--- src/rtl/biu_lsu.sv ---
// biu_lsu: bus interface unit between the PRV332 core (EX0/MEM0/MEM1) and a
// 32-bit word-aligned request/acknowledge system bus.
// Ports:
//   clk, rst_n                  clock, asynchronous active-low reset
//   start, opc_biu, addr, wdata  core request (sampled only in IDLE)
//   ld_unsigned                  1 = zero-extend loads, 0 = sign-extend
//   busy, rdy_biu, err_biu      status; rdy_biu/err_biu are one-cycle pulses
//   rdata                        extended load result, held until next start
//   bus_req, bus_wr, bus_addr, bus_be, bus_wdata   beat request to the bus
//   bus_ack, bus_err, bus_rdata                    beat response from the bus
module biu_lsu #(
  parameter int unsigned TIMEOUT = 16
) (
  input  logic        clk,
  input  logic        rst_n,
  input  logic        start,
  input  logic [2:0]  opc_biu,
  input  logic [31:0] addr,
  input  logic [31:0] wdata,
  input  logic        ld_unsigned,
  output logic        busy,
  output logic        rdy_biu,
  output logic        err_biu,
  output logic [31:0] rdata,
  output logic        bus_req,
  output logic        bus_wr,
  output logic [31:0] bus_addr,
  output logic [3:0]  bus_be,
  output logic [31:0] bus_wdata,
  input  logic        bus_ack,
  input  logic        bus_err,
  input  logic [31:0] bus_rdata
);

  localparam int unsigned CW      = (TIMEOUT > 2) ? $clog2(TIMEOUT) : 1;
  localparam int unsigned TO_LAST = (TIMEOUT == 0) ? 0 : TIMEOUT - 1;
  localparam bit          TO_EN   = (TIMEOUT != 0);

  typedef enum logic [1:0] {IDLE, BEAT0, BEAT1, DONE} state_t;

  state_t         state_q, state_d;
  logic [CW-1:0]  cnt_q, cnt_d;
  logic [1:0]     off_q, off_d;
  logic [2:0]     opc_q, opc_d;
  logic [31:0]    wdata_q, wdata_d;
  logic           uns_q, uns_d;
  logic [31:0]    rd0_q, rd0_d;
  logic [31:0]    rdata_d, baddr_d, bwd_d;
  logic           err_d, req_d, wr_d, busy_d, rdy_d;
  logic [3:0]     be_d;

  // Lane geometry: from the live request in IDLE, from latched fields otherwise.
  logic [1:0]  src_off;
  logic [2:0]  src_n;
  logic [31:0] src_wd;
  logic [7:0]  lane_mask;
  logic [63:0] wide_wd;
  logic        split;

  always_comb begin
    src_off = off_q;
    src_wd  = wdata_q;
    case (state_q == IDLE ? opc_biu[1:0] : opc_q[1:0])
      2'b01:   src_n = 3'd1;
      2'b10:   src_n = 3'd2;
      default: src_n = 3'd4;
    endcase
    if (state_q == IDLE) begin
      src_off = addr[1:0];
      src_wd  = wdata;
    end
    // Low nibble = beat 0 enables, high nibble = beat 1 enables.
    lane_mask = ((8'd1 << src_n) - 8'd1) << src_off;
    wide_wd   = {32'd0, src_wd} << {src_off, 3'b000};
  end

  assign split = |lane_mask[7:4];

  // Read assembly from the masked beat words.
  logic [31:0] be_mask, lane_rd, w0, w1, raw, ld_ext;

  always_comb begin
    be_mask = {{8{bus_be[3]}}, {8{bus_be[2]}}, {8{bus_be[1]}}, {8{bus_be[0]}}};
    lane_rd = bus_rdata & be_mask;
    w0      = (state_q == BEAT0) ? lane_rd : rd0_q;
    w1      = (state_q == BEAT1) ? lane_rd : 32'd0;
    raw     = 32'({w1, w0} >> {off_q, 3'b000});
    case (opc_q[1:0])
      2'b01:   ld_ext = uns_q ? {24'd0, raw[7:0]}  : {{24{raw[7]}}, raw[7:0]};
      2'b10:   ld_ext = uns_q ? {16'd0, raw[15:0]} : {{16{raw[15]}}, raw[15:0]};
      default: ld_ext = raw;
    endcase
  end

  logic timeout_hit;
  assign timeout_hit = TO_EN && (cnt_q == CW'(TO_LAST));

  // Next-state and registered-output logic.
  logic finish, fin_err;

  always_comb begin
    state_d = state_q;
    cnt_d   = cnt_q;
    off_d   = off_q;
    opc_d   = opc_q;
    wdata_d = wdata_q;
    uns_d   = uns_q;
    rd0_d   = rd0_q;
    rdata_d = rdata;
    err_d   = 1'b0;
    req_d   = bus_req;
    wr_d    = bus_wr;
    baddr_d = bus_addr;
    be_d    = bus_be;
    bwd_d   = bus_wdata;
    finish  = 1'b0;
    fin_err = 1'b0;

    case (state_q)
      IDLE: begin
        if (start) begin
          rdata_d = 32'd0;
          if (opc_biu[1:0] == 2'b00) begin
            state_d = DONE;
            err_d   = 1'b1;
          end else begin
            off_d   = addr[1:0];
            opc_d   = opc_biu;
            wdata_d = wdata;
            uns_d   = ld_unsigned;
            cnt_d   = '0;
            state_d = BEAT0;
            req_d   = 1'b1;
            wr_d    = ~opc_biu[2];
            baddr_d = {addr[31:2], 2'b00};
            be_d    = lane_mask[3:0];
            bwd_d   = wide_wd[31:0];
          end
        end
      end
      BEAT0: begin
        if (bus_ack) begin
          if (bus_err) begin
            finish  = 1'b1;
            fin_err = 1'b1;
          end else if (split) begin
            // bus_req stays high: back-to-back second beat.
            rd0_d   = lane_rd;
            cnt_d   = '0;
            state_d = BEAT1;
            baddr_d = bus_addr + 32'd4;
            be_d    = lane_mask[7:4];
            bwd_d   = wide_wd[63:32];
          end else begin
            finish = 1'b1;
          end
        end else if (timeout_hit) begin
          finish  = 1'b1;
          fin_err = 1'b1;
        end else begin
          cnt_d = cnt_q + CW'(1);
        end
      end
      BEAT1: begin
        if (bus_ack) begin
          finish  = 1'b1;
          fin_err = bus_err;
        end else if (timeout_hit) begin
          finish  = 1'b1;
          fin_err = 1'b1;
        end else begin
          cnt_d = cnt_q + CW'(1);
        end
      end
      DONE: state_d = IDLE;
      default: state_d = IDLE;
    endcase

    if (finish) begin
      state_d = DONE;
      req_d   = 1'b0;
      wr_d    = 1'b0;
      baddr_d = 32'd0;
      be_d    = 4'd0;
      bwd_d   = 32'd0;
      err_d   = fin_err;
      rdata_d = (fin_err || !opc_q[2]) ? 32'd0 : ld_ext;
    end

    busy_d = (state_d != IDLE);
    rdy_d  = (state_d == DONE);
  end

  // State and output registers.
  always_ff @(posedge clk or negedge rst_n) begin
    if (!rst_n) begin
      state_q   <= IDLE;
      cnt_q     <= '0;
      off_q     <= 2'd0;
      opc_q     <= 3'd0;
      wdata_q   <= 32'd0;
      uns_q     <= 1'b0;
      rd0_q     <= 32'd0;
      busy      <= 1'b0;
      rdy_biu   <= 1'b0;
      err_biu   <= 1'b0;
      rdata     <= 32'd0;
      bus_req   <= 1'b0;
      bus_wr    <= 1'b0;
      bus_addr  <= 32'd0;
      bus_be    <= 4'd0;
      bus_wdata <= 32'd0;
    end else begin
      state_q   <= state_d;
      cnt_q     <= cnt_d;
      off_q     <= off_d;
      opc_q     <= opc_d;
      wdata_q   <= wdata_d;
      uns_q     <= uns_d;
      rd0_q     <= rd0_d;
      busy      <= busy_d;
      rdy_biu   <= rdy_d;
      err_biu   <= err_d;
      rdata     <= rdata_d;
      bus_req   <= req_d;
      bus_wr    <= wr_d;
      bus_addr  <= baddr_d;
      bus_be    <= be_d;
      bus_wdata <= bwd_d;
    end
  end

endmodule

--- config.mk ---
export PLATFORM = ihp-sg13g2
export DESIGN_NAME = biu_lsu
export DESIGN_NICKNAME = d
export VERILOG_FILES = /design/src/rtl/biu_lsu.sv
export SDC_FILE = /design/constraint.sdc
export NUM_CORES = 1
export LEC_CHECK = 0
export BUFFER_PORTS_ARGS = -buffer_cell sg13g2_buf_2
export CAP_MARGIN = 40
export CORE_MARGIN = 20
export CORE_UTILIZATION = 55
export DETAILED_ROUTE_END_ITERATION = 8
export PLACE_DENSITY = 0.8
export SLEW_MARGIN = 15
export SYNTH_ARGS = -nofsm -noshare
export SYNTH_HDL_FRONTEND = slang
export SYNTH_SLANG_ARGS = --single-unit
--- constraint.sdc ---
create_clock -name clk -period 3.9 [get_ports clk]
set_input_delay 0 -clock clk [delete_from_list [all_inputs] [get_ports clk]]
set_output_delay 0 -clock clk [all_outputs]
set_load 0.01 [all_outputs]
==> results_dict.tcl, run 1 <==
set metrics [dict create \
    drive_gt1_share_pct 16.5 \
    seqCellArea_sq_um 8770 \
    fin_nets 1710 \
    swShare_pct 32.7 \
    multi_input_area_sq_um 9220 \
    cp-start-kind "flop" \
    worstSkewPairLatency_ns 0.37 \
    dieWidth_microns 227 \
    rsz0062_at_grt "false" \
    fin_crit_ns 2.22 \
    finalNonFillerCells 1616 \
    grt_max_degree 17 \
    vdd_drop_max_mv 5.37 \
    worst_path_largest_cell_delay_ns 0.33 \
    clk_pin_slew_worst_paths_ns 0.03 \
    slew-limit-headroom_pct 79.6 \
    area_growth_pct 26.7 \
    place_congestion 0.575 \
    synth_top_flop_cell "dfrbpq_1" \
    dieArea_sq_um 51700 \
    hold_violations 0 \
    yosysSeqAreaShare_pct 45.4 \
    required_ns 4.14 \
    cts_resized 0 \
    via_per_inst 6.95 \
    dp.cells 1449 \
    dpl-instance-area_sq_um 21200 \
    cp_num_buf_inv 3 \
    vias 11200 \
    coreArea_sq_um 34000 \
    fmax_mhz 451 \
    htree_levels 5 \
    dr.pass1.iters 5 \
    p_per_area_nw_per_um2 368 \
    wirelength_microns 52200 \
    cp_top_family "buffers and inverters" \
    power_frac_seq_pct 42.1 \
    finalSetupViolCount 0 \
    fp-row-count 48 \
    fill_cells 1462 \
    p_clk_share_pct 20.4 \
    antenna_left 0 \
    ios 210 \
    tritoncts "built" \
    die_h_microns 227 \
    setup_tns_ns 0 \
    path_cells "nor2b_1, buf_1, mux2_1, mux2_1, mux2_1, a21oi_1, or3_1, buf_1, buf_1, nand2_1" \
    crit_path_end_kind "flop" \
    synth.ff_latch_count 179 \
    antenna_found_initial 0 \
    power_mw 9.00 \
    slew_violations 0 \
    drt_iter0_markers 930 \
    drc 0 \
    start_util_pct 56.9 \
    dp_hpwl_microns 39000 \
    arrival_ns 2.45 \
    cts.sinks 179 \
    drv_cap 0 \
    avgRoutedWirePerCell_microns 32.3 \
    fin_area_sq_um 24500 \
    worstSetupPathType "reg2reg" \
    fin_util_pct 72.1 \
    clock_skew_ns 0.00825 \
    synth_area_sq_um 19300 \
    grt_pass1_vias 10700 \
    fanout_violations 1 \
    cts_buffers 49 \
    grt_overflow_total 0 \
    port_buffers 207 \
    min_path_type "in2reg" \
    track_usage_pct 13.0 \
    taps 0 \
    violations "fanout limit" \
    p_int_mw 6.05 \
    status "finished with violations" \
    p_leak_nw 797 \
    synth_cells 1214 \
    ys_types 35 \
    cp_max_fo 8 \
    clock-root-buffer "buf_8" \
    min_period_over_period_pct 56.8 \
    combinationalPowerShare_pct 37.5 \
    cpMaxStageDelayCell "nor2b_1" \
    worst_slew_pin_slew_ns 0.512 \
    grt_pass1_wl_microns 77600 \
    p_sw_mw 2.95 \
    antenna_cells 0 \
    syn_avg_cell_area_sq_um 15.9 \
    ys_warn_count 1 \
    clock_path_buffers 3 \
]
[worst paths after layout]
| path | startpoint | endpoint | slack [ns] | cells past startpoint |
|---|---|---|---|---|
| max in group asynchronous | rst_n | rd0_q[3] | 2.42 | 7 |
| worst max-delay path | state_q[0] | rdata[29] | 1.68 | 10 |
| worst min-delay path | bus_err | rdata[1] | 0.1 | 5 |
| worst min register to register | rd0_q[11] | rd0_q[11] | 0.28 | 2 |
| worst max register to register | state_q[0] | rdata[29] | 1.68 | 10 |
| min in group asynchronous | rst_n | bus_wdata[18] | 0.22 | 2 |
[sequential cells by signal, summed over array words and instances (netlist names)]
name / flops
uns_q: 1
bus_be: 4
busy: 1
state_q: 2
bus_wr: 1
rd0_q: 32
rdata: 32
bus_wdata: 32
err_biu: 1
off_q: 2
bus_req: 1
cnt_q: 4
wdata_q: 32
bus_addr: 30
opc_q: 3
rdy_biu: 1
[power groups by stage]
stage          Sequential (mW)  Clock (mW)  Combinational [mW]
2_1_floorplan             3.71           0                2.27
3_3_place_gp              3.78           0                3.11
3_5_place_dp              3.79           0                3.18
4_1_cts                   3.78        1.83                3.29
5_1_grt                   3.84        1.91                3.65
6_report                  3.79        1.84                3.37
[per-stage QoR]
step / worst slack [ns] / hold slack [ns]
finish: 1.68 / 0.0972
global route: 1.54 / 0.0969
CTS: 1.77 / 0.0766
detailed placement: 1.76 / 0.182
global placement: 1.86 / 0.182
floorplan: 2.45 / 0.0818
[logic make-up (layout without fill, tap and decap cells)]
group	Yosys count	count (layout)	share of synthesized area, %
DFF	179	179	45.4
other	1	2	0.0376
and+or+nand+nor	373	373	16.4
buffers and inverters	168	569	6.89
xor gates and xnor gates	1	1	0.0751
AOI/OAI and AO/OA	368	368	18.9
muxes	124	124	12.3
[placed cells by master, fill, tap and decap left out, types with 19 or more instances in the layout]
| master | Yosys | layout |
|---|---|---|
| a21o_1 | 20 | 20 |
| a21oi_1 | 88 | 88 |
| a22oi_1 | 98 | 98 |
| and2_1 | 40 | 40 |
| buf_1 | 56 | 136 |
| buf_2 | 41 | 207 |
| buf_8 | 6 | 33 |
| dfrbpq_1 | 179 | 179 |
| dlygate4sd3_1 | 0 | 105 |
| inv_1 | 57 | 70 |
| mux2_1 | 118 | 118 |
| nand2_1 | 160 | 160 |
| nand3_1 | 29 | 29 |
| nor2_1 | 44 | 44 |
| nor2b_1 | 19 | 19 |
| o21ai_1 | 149 | 149 |
[tightest hold or removal path, delay by kind of cell]
family | cells | cell delay, ns
AO/OA/AOI/OAI | 1 | 0.10
buffers and inverters | 2 | 0.10
AND/OR/NAND/NOR | 2 | 0.23
[final cells by class]
| class | instances | area share [%] |
|---|---|---|
| Clock buffer | 49 | 6.14 |
| Inverter | 59 | 1.33 |
| Sequential cell | 179 | 35.8 |
| Clock inverter | 13 | 0.289 |
| Multi-Input combinational cell | 866 | 37.7 |
| Tie cell | 2 | 0.0593 |
| Timing Repair Buffer | 448 | 18.7 |
[synthesized netlist by cell type (9+ instances only)]
cell / n / share of area, %
nand3_1: 29 / 1.4
a221oi_1: 12 / 0.90
and2_1: 40 / 1.9
nor2b_1: 19 / 0.89
nand2_1: 160 / 6.0
a21oi_1: 88 / 4.1
a21o_1: 20 / 1.3
nand4_1: 10 / 0.56
dfrbpq_1: 179 / 45
or2_1: 9 / 0.42
a22oi_1: 98 / 5.5
o21ai_1: 149 / 7.0
inv_1: 57 / 1.6
nor2_1: 44 / 1.7
buf_2: 41 / 1.9
nor3_1: 16 / 0.75
mux2_1: 118 / 11
buf_1: 56 / 2.1
nand2b_1: 15 / 0.70
[routing by layer]
metal / track usage [%] / vias up / routed length [microns]
Metal1: - / 5228 / -
Metal2: 33.3 / 5247 / 25600
Metal3: 19.1 / 743 / 21700
Metal4: 1.36 / 12 / 4860
Metal5: 0 / - / 85
[repair_timing]
item	CTS	global route
hold buffers	105	0
setup buffers	0	0
hold endpoints to repair	116	0
Note: power is estimated with default switching activity, not from simulation.
==> inputs of run 2 (changes only) <==
--- a/config.mk
+++ b/config.mk
@@ -5,12 +5,13 @@
 export SDC_FILE = /design/constraint.sdc
 export NUM_CORES = 1
 export LEC_CHECK = 0
+export ABC_AREA = 1
 export BUFFER_PORTS_ARGS = -buffer_cell sg13g2_buf_2
 export CAP_MARGIN = 40
 export CORE_MARGIN = 20
-export CORE_UTILIZATION = 55
+export CORE_UTILIZATION = 51
 export DETAILED_ROUTE_END_ITERATION = 8
-export PLACE_DENSITY = 0.8
+export PLACE_DENSITY = 0.78
 export SLEW_MARGIN = 15
 export SYNTH_ARGS = -nofsm -noshare
 export SYNTH_HDL_FRONTEND = slang
==> constraint.sdc (replaced) <==
create_clock -name clk -period 2 [get_ports clk]
set_input_delay 0 -clock clk [delete_from_list [all_inputs] [get_ports clk]]
set_output_delay 0 -clock clk [all_outputs]
set_load 0.01 [all_outputs]
==> results_dict.tcl, run 2 <==
set metrics [dict create \
    p_sw_mw 7.31 \
    p_clk_share_pct 17.4 \
    r2r-end "bus_be[2]" \
    taps 0 \
    status "finished with violations" \
    arrival_ns 2.49 \
    crit_path_end_kind "flop" \
    cts_buffers 49 \
    die_h_microns 231 \
    grt_pass1_vias 11300 \
    syn_avg_cell_area_sq_um 13.9 \
    ys_top_cells_by_count "nand2_1 (222), o21ai_1 (187), dfrbpq_1 (179)" \
    mostFrequentLayoutCells "buf_2 (247), nand2_1 (212), buf_1 (194), o21ai_1 (187), dfrbpq_1 (176)" \
    drive_gt1_share_pct 20.2 \
    swShare_pct 35.4 \
    area_growth_pct 38.6 \
    yosysTopAreaCell "dfrbpq_1" \
    reg2reg_slack_ns -0.24 \
    antenna_left 0 \
    layout_setup_ws_ns -0.237 \
    drc 0 \
    min_period_over_period_pct 112 \
    p_per_area_nw_per_um2 804 \
    slew-limit-headroom_pct 84.5 \
    synth_cells 1331 \
    vias 11900 \
    fill_cells 1514 \
    port_buffers 207 \
    wirelength_microns 51600 \
    hold_violations 0 \
    fin_nets 1973 \
    dpl-instance-area_sq_um 21500 \
    min_path_type "in2async" \
    rsz0062_at_grt "true" \
    yosysSeqAreaShare_pct 47.3 \
    via_per_inst 6.33 \
    clk_pin_slew_worst_paths_ns 0.03 \
    synth_area_sq_um 18600 \
    cp_max_fo 3 \
    fp-row-count 49 \
    clock-root-buffer "buf_8" \
    dp_hpwl_microns 37100 \
    setup_tns_ns -2.12 \
    antenna_found_initial 0 \
    synth.top_cell.area_share_pct 47.3 \
    worstSkewPairLatency_ns 0.37 \
    grt_pass1_wl_microns 77300 \
    required_ns 2.25 \
    ff2ff_path_depth 23 \
    power_mw 20.7 \
    htree_levels 5 \
    fin_crit_ns 2.24 \
    vdd_drop_max_mv 18.0 \
    multi_input_area_sq_um 8490 \
    synth.ff_latch_count 179 \
    tritoncts "built" \
    synth_area_leaders "dfrbpq_1 (47%), o21ai_1 (9.1%), nand2_1 (8.7%), a21oi_1 (6.8%), nor2_1 (4.8%)" \
    ios 210 \
    cts.sinks 179 \
    antenna_cells 0 \
    synth_top_flop_cell "dfrbpq_1" \
    yosysMostFrequentCell "nand2_1" \
    cp-start-kind "flop" \
    place_congestion 0.566 \
    drv_cap 0 \
    final_common_cell "buf_2" \
    grt_overflow_total 0 \
    grt_max_degree 17 \
    drt_iter0_markers 953 \
    coreArea_sq_um 35300 \
    fin_area_sq_um 25700 \
    reg2reg_from "state_q[1]" \
    dieWidth_microns 231 \
    ys_warn_count 1 \
    avgRoutedWirePerCell_microns 27.5 \
    fanout_violations 1 \
    dieArea_sq_um 53200 \
    worstSetupPathType "reg2reg" \
    clock_skew_ns 0.00715 \
    p_leak_nw 828 \
    worst_slew_pin_slew_ns 0.389 \
    seqCellArea_sq_um 8770 \
    dr.pass1.iters 5 \
    slew_violations 0 \
    fmax_mhz 447 \
    power_frac_seq_pct 36.7 \
    track_usage_pct 12.3 \
    combinationalPowerShare_pct 45.9 \
    hold_slack_ns 0.0382 \
    finalSetupViolCount 33 \
    p_int_mw 13.4 \
    ys_types 25 \
    start_util_pct 52.6 \
    violations "fanout limit, setup timing" \
    clock_path_buffers 3 \
]
## run 2: metal layers
layer,vias to the layer above,wire [microns],part of all wire [%],GRT usage [%]
Metal5,-,28,0.054,0
Metal4,6,4710,9.1,1.20
Metal3,697,21000,41,17.7
Metal1,5705,-,-,-
Metal2,5498,25900,50,31.9
## run 2: through the flow
stage,std cells,setup slack [ns],utilization (%)
6_report,1880,-0.237,72.9
5_1_grt,1880,-0.406,72.9
4_1_cts,1878,-0.0518,71.5
3_5_place_dp,1661,-0.166,60.9
3_3_place_gp,1660,0.0130,60.9
2_1_floorplan,1332,-0.364,-
## run 2: worst max-delay path by stage
stage                      from       endpoint  slack, ns  cells after the start
global route         state_q[1]      bus_be[2]      -0.41                     22
global placement    bus_addr[4]   bus_addr[29]       0.01                     15
finish               state_q[1]      bus_be[2]      -0.24                     23
CTS                 bus_addr[4]   bus_addr[28]      -0.05                     15
detailed placement   state_q[1]  bus_wdata[18]      -0.17                     17
floorplan           bus_addr[2]   bus_addr[31]      -0.36                     14
## run 2: what timing repair did
action | 4_1_cts | 5_1_grt
endpoints found under the hold margin | 103 | 0
setup buffers | 50 | 15
pin swaps | 7 | 21
endpoints found under the setup margin | 63 | 100
gates resized for setup | 19 | 98
hold buffers | 105 | 0
## run 2: area by class of cell
type                    count  area share, %
flip-flops and latches    179           34.1
inverters                 135           2.93
repair buffers            579           23.7
multi-input cells         922           33.0
tie cells                   2         0.0564
clock buffers              50           5.88
clock inverters            13          0.275
## run 2: worst max-delay path, cell delays in order, from the launching register on
cell      delay, ns
dfrbpq_1       0.18
nor2_2         0.14
buf_8          0.12
a21oi_2        0.07
xnor2_1        0.11
buf_1          0.10
o21ai_1        0.09
buf_1          0.10
buf_1          0.07
buf_1          0.08
buf_1          0.08
buf_1          0.07
buf_1          0.07
buf_1          0.07
buf_1          0.07
buf_1          0.06
buf_1          0.06
buf_1          0.06
buf_2          0.07
buf_1          0.06
buf_1          0.07
a221oi_1       0.14
nor3_1         0.07
a21o_1         0.11
## run 2: kinds of logic (layout without fill, tap and decap cells)
family / count (synthesis) / in the layout / synth area share, %
AO/OA/AOI/OAI: 454 / 454 / 24.1
AND/OR/NAND/NOR: 442 / 442 / 18.5
buffers and inverters: 229 / 777 / 7.68
flip-flops: 179 / 179 / 47.3
multiplexers: 17 / 17 / 1.66
XOR/XNOR: 9 / 9 / 0.704
other: 1 / 2 / 0.0391
## run 2: power by group through the flow
stage / Clock (mW) / Sequential [mW] / Combinational, mW
floorplan: 0 / 7.61 / 4.93
global placement: 0 / 7.57 / 7.72
detailed placement: 0 / 7.61 / 7.95
CTS: 3.60 / 7.58 / 8.44
global route: 3.76 / 7.70 / 10.3
finish: 3.59 / 7.59 / 9.49
==> inputs of run 3 (changes only) <==
--- a/config.mk
+++ b/config.mk
@@ -12,6 +12,7 @@
 export CORE_UTILIZATION = 51
 export DETAILED_ROUTE_END_ITERATION = 8
 export PLACE_DENSITY = 0.78
+export RECOVER_POWER = 25
 export SLEW_MARGIN = 15
 export SYNTH_ARGS = -nofsm -noshare
 export SYNTH_HDL_FRONTEND = slang
==> results_dict.tcl, run 3 (same netlist as run 2, synthesis figures left out) <==
set metrics [dict create \
    wirelength_microns 51500 \
    required_ns 2.25 \
    worstSkewPairLatency_ns 0.37 \
    ios 210 \
    antenna_left 0 \
    dieArea_sq_um 53200 \
    arrival_ns 2.52 \
    multi_input_area_sq_um 8490 \
    p_leak_nw 828 \
    clk_pin_slew_worst_paths_ns 0.03 \
    fmax_mhz 441 \
    mostFrequentLayoutCells "buf_2 (243), nand2_1 (212), buf_1 (198), o21ai_1 (187), dfrbpq_1 (176)" \
    drv_cap 0 \
    fin_util_pct 72.8 \
    grt_overflow_total 0 \
    dp_hpwl_microns 37100 \
    area_growth_pct 38.6 \
    track_usage_pct 12.3 \
    via_per_inst 6.33 \
    clock-root-buffer "buf_8" \
    fanout_violations 1 \
    cp-start-kind "flop" \
    p_per_area_nw_per_um2 804 \
    grt_max_degree 17 \
    fin_crit_ns 2.27 \
    clock_path_buffers 3 \
    cp_top_family "buffers and inverters" \
    slew_violations 0 \
    tritoncts "built" \
    finalSetupViolCount 42 \
    cpMaxStageDelayCell "dfrbpq_1" \
    violations "fanout limit, setup timing" \
    fin_nets 1973 \
    worst_slew_pin_slew_ns 0.393 \
    die_h_microns 231 \
    cp-startpoint "state_q[1]" \
    grt_pass1_vias 11300 \
    cp_num_buf_inv 16 \
    cp_max_fo 3 \
    rsz0062_at_grt "true" \
    layout_setup_ws_ns -0.266 \
    port_buffers 207 \
    hold_violations 0 \
    place_congestion 0.566 \
    vias 11900 \
    worst_path_largest_cell_delay_ns 0.18 \
    dieWidth_microns 231 \
    worstSetupPathType "reg2reg" \
    crit_path_end_kind "flop" \
    antenna_found_initial 0 \
    start_util_pct 52.6 \
    dr.pass1.iters 5 \
    clock_skew_ns 0.00710 \
    drc 0 \
    reg2reg_from "state_q[1]" \
    slew-limit-headroom_pct 84.3 \
    vdd_drop_max_mv 18.0 \
    fp-row-count 49 \
    cts.sinks 179 \
    drt_iter0_markers 935 \
    grt_pass1_wl_microns 77300 \
    fill_cells 1514 \
    seqCellArea_sq_um 8770 \
    taps 0 \
    cts_buffers 49 \
    status "finished with violations" \
    min_path_type "in2reg" \
    path_cells "nor2_2, buf_8, a21oi_2, xnor2_1, buf_1, o21ai_1, buf_1, buf_1, buf_1, buf_1, buf_1, buf_1, buf_1, buf_1, buf_1, buf_1, buf_1, buf_2, buf_1, buf_1, a221oi_1, nor3_1, a21o_1" \
    hold_start "bus_err" \
    antenna_cells 0 \
    final_common_cell "buf_2" \
    drive_gt1_share_pct 20.0 \
    power_mw 20.7 \
    coreArea_sq_um 35300 \
    htree_levels 5 \
    min_period_over_period_pct 113 \
    avgRoutedWirePerCell_microns 27.4 \
    cp_common_cell "buf_1" \
]
run 3: cell count changes in the layout (fill, tap and decap cells not counted):
cell,before,now
buf_2,247,243
buf_1,194,198
run 3: tightest hold or removal path, stage by stage:
cell	delay, ns
buf_2	0.06
inv_1	0.05
nand2_2	0.05
nor2b_1	0.07
buf_8	0.10
nor2_1	0.06
a21oi_1	0.04
run 3: metal layers:
metal / share of wire (%) / routed length (microns) / up-vias / track usage, %
Metal5: 0 / 0 / - / 0
Metal2: 51 / 26000 / 5522 / 31.9
Metal1: - / - / 5703 / -
Metal4: 8.7 / 4500 / 0 / 1.20
Metal3: 41 / 21000 / 673 / 17.7
run 3: area by class of cell:
class | count | area share [%]
clock buffers | 50 | 5.88
clock inverters | 13 | 0.275
inverters | 135 | 2.93
multi-input cells | 922 | 33.0
flip-flops and latches | 179 | 34.1
tie cells | 2 | 0.0565
repair buffers | 579 | 23.7
run 3: timing repair:
| item | CTS | global route |
|---|---|---|
| endpoints found under the hold margin | 103 | 0 |
| pin swaps | 7 | 21 |
| setup endpoints to repair | 63 | 100 |
| setup buffers | 50 | 15 |
| gates resized for setup | 19 | 98 |
| hold buffers | 105 | 0 |
run 3: worst paths after layout:
kind                           endpoint  slack, ns  depth (start not counted)
setup / recovery              bus_be[2]      -0.27                         23
hold / removal                rd0_q[11]        0.1                          7
setup reg to reg              bus_be[2]      -0.27                         23
hold reg to reg                rdata[1]       0.29                          2
max in group asynchronous  bus_addr[18]       1.22                          4
min in group asynchronous   wdata_q[17]       0.18                          2
run 3: power breakdown:
part           internal [mW]  switching, mW
Combinational           3.95           5.55
Sequential              7.01          0.580
Clock                   2.40           1.19
Total                   13.4           7.32
run 3: stage by stage:
stage	instances	cell area (sq um)	setup WS (ns)	hold slack [ns]	setup TNS (ns)
floorplan	1332	18600	-0.364	0.0970	-1.92
global placement	1660	21500	0.0130	0.188	0
detailed placement	1661	21500	-0.166	0.187	-1.79
CTS	1878	25200	-0.0518	0.0458	-0.214
global route	1880	25700	-0.406	0.0971	-12.26
finish	1880	25700	-0.266	0.0969	-2.44
